--- config.mk ---
export PLATFORM = ihp-sg13g2
export DESIGN_NAME = boot_loader
export DESIGN_NICKNAME = d
export VERILOG_FILES = /design/src/rtl/boot_loader.sv
export SDC_FILE = /design/constraint.sdc
export NUM_CORES = 1
export LEC_CHECK = 0
export ABC_AREA = 1
export BUFFER_PORTS_ARGS = -buffer_cell sg13g2_buf_2
export CORE_UTILIZATION = 31
export DETAILED_ROUTE_END_ITERATION = 10
export PLACE_DENSITY = 0.47
export SLEW_MARGIN = 25
export SYNTH_ARGS = -nofsm -noshare
export SYNTH_HDL_FRONTEND = slang
export SYNTH_SLANG_ARGS = --single-unit
--- constraint.sdc ---
create_clock -name Clk -period 1.6 [get_ports Clk]
set_input_delay 0.16 -clock Clk [delete_from_list [all_inputs] [get_ports Clk]]
set_output_delay 0.16 -clock Clk [all_outputs]
set_load 0.02 [all_outputs]
--- src/rtl/boot_loader.sv ---
// boot_loader: streams 32-bit instruction words into byte-addressed RAM
// (big-endian, MSB byte at the lowest address) while holding the CPU in
// reset, then releases the CPU once the image is loaded.
module boot_loader #(
    parameter int ADDR_WIDTH     = 9,
    parameter int MEM_BYTES      = 512,
    parameter int BASE_ADDR      = 0,
    parameter int CPU_RST_CYCLES = 2
) (
    input  logic                  Clk,
    input  logic                  RESET,
    input  logic                  start,
    input  logic                  word_valid,
    input  logic [31:0]           word_data,
    input  logic                  word_last,
    output logic                  word_ready,
    output logic [ADDR_WIDTH-1:0] ram_addr,
    output logic [7:0]            ram_byte,
    output logic                  ram_we,
    output logic                  cpu_reset,
    output logic                  busy,
    output logic                  done,
    output logic                  error,
    output logic [ADDR_WIDTH-2:0] word_count
);

    localparam int                  WCW       = ADDR_WIDTH - 1;
    localparam logic [ADDR_WIDTH-1:0] BASE    = ADDR_WIDTH'(BASE_ADDR);
    localparam logic [ADDR_WIDTH:0]   LIMIT   = (ADDR_WIDTH + 1)'(MEM_BYTES);
    localparam logic [15:0]           HOLD_LAST = 16'(CPU_RST_CYCLES - 1);

    typedef enum logic [2:0] {
        S_IDLE,
        S_WAIT,
        S_WRITE,
        S_HOLD,
        S_DONE,
        S_ERROR
    } state_t;

    state_t                  state;
    logic [ADDR_WIDTH-1:0]   addr;
    logic [1:0]              byte_idx;
    logic [31:0]             word_reg;
    logic                    last_reg;
    logic [15:0]             hold_cnt;
    logic [ADDR_WIDTH:0]     word_end;
    logic                    overflow;
    logic                    handshake;

    // Big-endian byte lane select: index 0 is the most significant byte.
    function automatic logic [7:0] pick_byte(input logic [31:0] w, input logic [1:0] idx);
        logic [7:0] b;
        case (idx)
            2'd0:    b = w[31:24];
            2'd1:    b = w[23:16];
            2'd2:    b = w[15:8];
            default: b = w[7:0];
        endcase
        return b;
    endfunction

    // One bit wider than addr so a word ending past MEM_BYTES is caught before addr wraps.
    always_comb begin
        word_end  = {1'b0, addr} + (ADDR_WIDTH + 1)'(4);
        overflow  = (word_end > LIMIT);
        handshake = word_valid & word_ready;
    end

    // Load sequencer with all outputs registered; the write strobe for a byte
    // is set up on the edge before that byte's cycle so ram_we spans exactly 4 cycles.
    always_ff @(posedge Clk or negedge RESET) begin
        if (!RESET) begin
            state      <= S_IDLE;
            addr       <= BASE;
            byte_idx   <= '0;
            word_reg   <= '0;
            last_reg   <= 1'b0;
            hold_cnt   <= '0;
            word_count <= '0;
            word_ready <= 1'b0;
            ram_we     <= 1'b0;
            ram_addr   <= '0;
            ram_byte   <= '0;
            cpu_reset  <= 1'b1;
            busy       <= 1'b0;
            done       <= 1'b0;
            error      <= 1'b0;
        end else begin
            case (state)
                S_IDLE: begin
                    cpu_reset <= 1'b1;
                    if (start) begin
                        state      <= S_WAIT;
                        addr       <= BASE;
                        word_count <= '0;
                        word_ready <= 1'b1;
                        busy       <= 1'b1;
                    end
                end

                S_WAIT: begin
                    if (handshake) begin
                        word_reg   <= word_data;
                        last_reg   <= word_last;
                        word_ready <= 1'b0;
                        if (overflow) begin
                            state <= S_ERROR;
                            error <= 1'b1;
                            busy  <= 1'b0;
                        end else begin
                            state    <= S_WRITE;
                            byte_idx <= '0;
                            ram_we   <= 1'b1;
                            ram_addr <= addr;
                            ram_byte <= word_data[31:24];
                        end
                    end
                end

                S_WRITE: begin
                    if (byte_idx == 2'd3) begin
                        ram_we     <= 1'b0;
                        addr       <= addr + ADDR_WIDTH'(4);
                        word_count <= word_count + WCW'(1);
                        if (last_reg) begin
                            state    <= S_HOLD;
                            hold_cnt <= '0;
                        end else begin
                            state      <= S_WAIT;
                            word_ready <= 1'b1;
                        end
                    end else begin
                        byte_idx <= byte_idx + 2'd1;
                        ram_addr <= addr + ADDR_WIDTH'(byte_idx + 2'd1);
                        ram_byte <= pick_byte(word_reg, byte_idx + 2'd1);
                    end
                end

                S_HOLD: begin
                    if (hold_cnt == HOLD_LAST) begin
                        state     <= S_DONE;
                        cpu_reset <= 1'b0;
                        done      <= 1'b1;
                        busy      <= 1'b0;
                    end else begin
                        hold_cnt <= hold_cnt + 16'd1;
                    end
                end

                S_DONE: begin
                    if (start) begin
                        state      <= S_WAIT;
                        addr       <= BASE;
                        word_count <= '0;
                        done       <= 1'b0;
                        cpu_reset  <= 1'b1;
                        busy       <= 1'b1;
                        word_ready <= 1'b1;
                    end
                end

                S_ERROR: begin
                    error      <= 1'b1;
                    cpu_reset  <= 1'b1;
                    busy       <= 1'b0;
                    word_ready <= 1'b0;
                end

                default: begin
                    state <= S_IDLE;
                end
            endcase
        end
    end

endmodule
==> results.md <==
- Number of instances in the placed design: 548
- Crit-path cells: inv_4 -> nor3_2 -> inv_4 -> o21ai_1 -> nand3_1 -> inv_2 -> nand2_1 -> nand2_1 -> nor2_1
- Max-fanout violation count: 1
- Clock transition at path regs: 0.03 ns
- Largest net degree at the start of global routing: 17
- Multi-input gate area: 2750 µm²
- Slew Limit Fails: 0
- Register area share after synthesis: 57.9%
- Root Driver: buf_8
- CP max FO: 8
- Fin cells: 571
- Layout cell share with drive strength beyond 1: 19.4%
- Buffers & Inverters on Critical Path: 3
- Remaining global-route overflow: 0
- Slowest CP cell: nand3_1
- Skew-Pair Late Insertion Delay: 0.30 ns
- Startpoint Class: register
- Worst setup margin: 0.173 ns
- CP top delay family: simple AND/OR/NAND/NOR gates
- Max stage delay on crit path: 0.36 ns
- Routed length per instance: 26.7 µm
- Die width: 193 µm
- CP required: 1.78 ns
- Critical path endpoint: hold_cnt[2]$_DFFE_PN0P_
- Fillers: 1,575
- Place WS: 0.164 ns
- Final min period: 1.43 ns
- Final Cycle Share: 89.2%
- Antenna Cells: 0
- Vias: 3,386
- Worst Tran Pin Value: 0.403 ns
- CTS tree: built
- Vias in the first global route: 3,634
- Hold Violations, Final: 0
- RD Place Congestion: 0.477
- Initial DRC count: 116
- Final WL: 15.3 mm
- R2r setup slk: 0.17 ns
- Reg area: 4460 µm²
- Crit end category: register
- Hold buffers post-CTS: 0
- Synth Warn #: 1
- Synth-to-Final Area Change: 21.2%
- Core ar.: 24,300 µm²
- CP arrival: 1.61 ns
- Post-synthesis cell count: 445
- Post-synthesis cell area: 7700 µm²
- Peak Freq: 0.701 GHz
- FF+latch count, synth: 91
- Reg2Reg Depth: 9
- Kind of critical path: reg2reg
- Port bufs: 67
- Worst setup startpoint: state[1]$_DFFE_PN0P_
- Max FFs per register: 32
- Post-synth cell types: 27
- Rows: 41
- Synth area leaders: dfrbpq_1, mux2_1, nand2_1, o21ai_1, inv_1
- Well tap count: 0
- Outcome: finished with violations
- Area leader, netlist: dfrbpq_1
- Starting Density: 31.7%
- DIE HEIGHT: 193 µm
- Leakage power total: 981 nW
- RSZ-0062 raised after global routing: no
- Total CTS buffers: 17
- Initial antenna violation count: 0
- Post-synth top area share: 57.9%
- Fin util: 38.4%
- Setup TNS: 0 ns
- Setup violators final: 0
- Tot GR Track Use: 5.70%
- CTS H-tree depth: 4
- Hold Path Class: in2reg
- Failing checks: fanout limit
- VDD IR max: 0.0156 V
- DR DRC count: 0
- End of the worst register-to-register path: hold_cnt[2]$_DFFE_PN0P_
- Net Count, Synth: 482
- Via/cell ratio: 5.93
- Worst r2r src: state[1]$_DFFE_PN0P_
- I/O pin cnt: 68
- Layout Nets: 605
- MaxCap Viol Count: 0
- PD cells: 966 nW/µm²
- Syn_area_per_cell: 17.3 µm²
- Fin Clk Skew: 0.00257 ns
- Antenna viol nets, final: 0
- CTS max path bufs: 2
- Die area: 37,100 µm²
- First-pass GRT wire length: 23.7 mm
- CTS sink count: 91
- Crit path depth: 9
- Slew Limit Headroom: 83.9%
- Dpl hpwl: 12.2 mm
- DR pass1 iterations: 4
[metrics by stage]
stage | hold slack [ns] | area (µm²) | power (W)
2_1_floorplan | 0.239 | 7700 | 0.00601
6_report | 0.0320 | 9330 | 0.00901
4_1_cts | 0.00748 | 9320 | 0.00908
5_1_grt | 0.00924 | 9330 | 0.00949
3_5_place_dp | 0.276 | 8540 | 0.00684
3_3_place_gp | 0.278 | 8540 | 0.00684
[cell usage in the layout, fill, tap and decap left out]
master	synthesis	routed
a21o_1	7	7
nand2_1	57	57
buf_2	3	70
inv_4	3	3
nor2_2	8	8
or2_1	1	1
mux2_1	28	28
nor3_1	13	13
a221oi_1	2	2
nor2_1	41	41
inv_2	3	3
xnor2_1	3	3
buf_16	0	16
nand4_1	3	3
a21oi_1	25	25
buf_1	3	43
nand2_2	5	5
dfrbpq_1	91	91
buf_4	4	1
a21oi_2	1	1
o21ai_1	36	36
buf_8	1	2
a22oi_1	16	16
inv_1	57	62
nand2b_1	2	2
nor3_2	2	2
nor2b_1	5	5
nand3_1	25	25
[kinds of logic after synthesis]
group,synth area share [%]
buf+inv,6.43
simple gates,17.3
flops,57.9
xor+xnor,0.566
compound gates,11.2
mux,6.60
[Yosys cell counts, drive strengths merged]
cell    count
dfrbpq     91
inv        63
nand2      62
nor2       49
o21ai      36
mux2       28
a21oi      26
nand3      25
a22oi      16
nor3       15
buf        11
a21o        7
nor2b       5
nand4       3
xnor2       3
a221oi      2
nand2b      2
or2         1
[worst reg2reg max path, stage delays in order, from the launching register on]
cell	delay [ns]
dfrbpq_1	0.23
inv_4	0.05
nor3_2	0.11
inv_4	0.05
o21ai_1	0.09
nand3_1	0.36
inv_2	0.22
nand2_1	0.11
nand2_1	0.06
nor2_1	0.04
[layout make-up]
| class | instances | area share, % |
|---|---|---|
| Clock inverter | 5 | 0.292 |
| Sequential cell | 91 | 47.8 |
| Inverter | 63 | 3.91 |
| Timing Repair Buffer | 115 | 10.6 |
| Multi-Input combinational cell | 280 | 29.4 |
| Clock buffer | 17 | 8.03 |
[worst min path at each step]
stage | from | endpoint | slack (ns) | cells after the start
6_report | start | done$_DFFE_PN0P_ | 0.03 | 2
5_1_grt | start | done$_DFFE_PN0P_ | 0.009 | 2
4_1_cts | start | done$_DFFE_PN0P_ | 0.007 | 2
3_5_place_dp | word_count[7]$_DFFE_PN0P_ | word_count[7]$_DFFE_PN0P_ | 0.28 | 1
3_3_place_gp | hold_cnt[8]$_DFFE_PN0P_ | hold_cnt[8]$_DFFE_PN0P_ | 0.28 | 2
2_1_floorplan | start | done$_DFFE_PN0P_ | 0.24 | 1
[report_power, final]
part	internal, W	switching (W)
combinational	0.000932	0.00130
sequential	0.00425	0.000331
clock	0.00150	0.000705
total	0.00668	0.00233
[layer usage]
layer,vias to the layer above,wire length [µm],GRT usage [%]
Metal3,42,7150,9.91
Metal5,-,33,0
Metal4,2,179,0
Metal1,1807,-,-
Metal2,1535,7890,13.2
[timing repair]
action / CTS / global route
resized for setup: 0 / 0
setup buffers: 0 / 1
setup endpoints to repair: 0 / 1
hold endpoints to repair: 0 / 0
No activity file was read; power rests on OpenSTA's default activity.
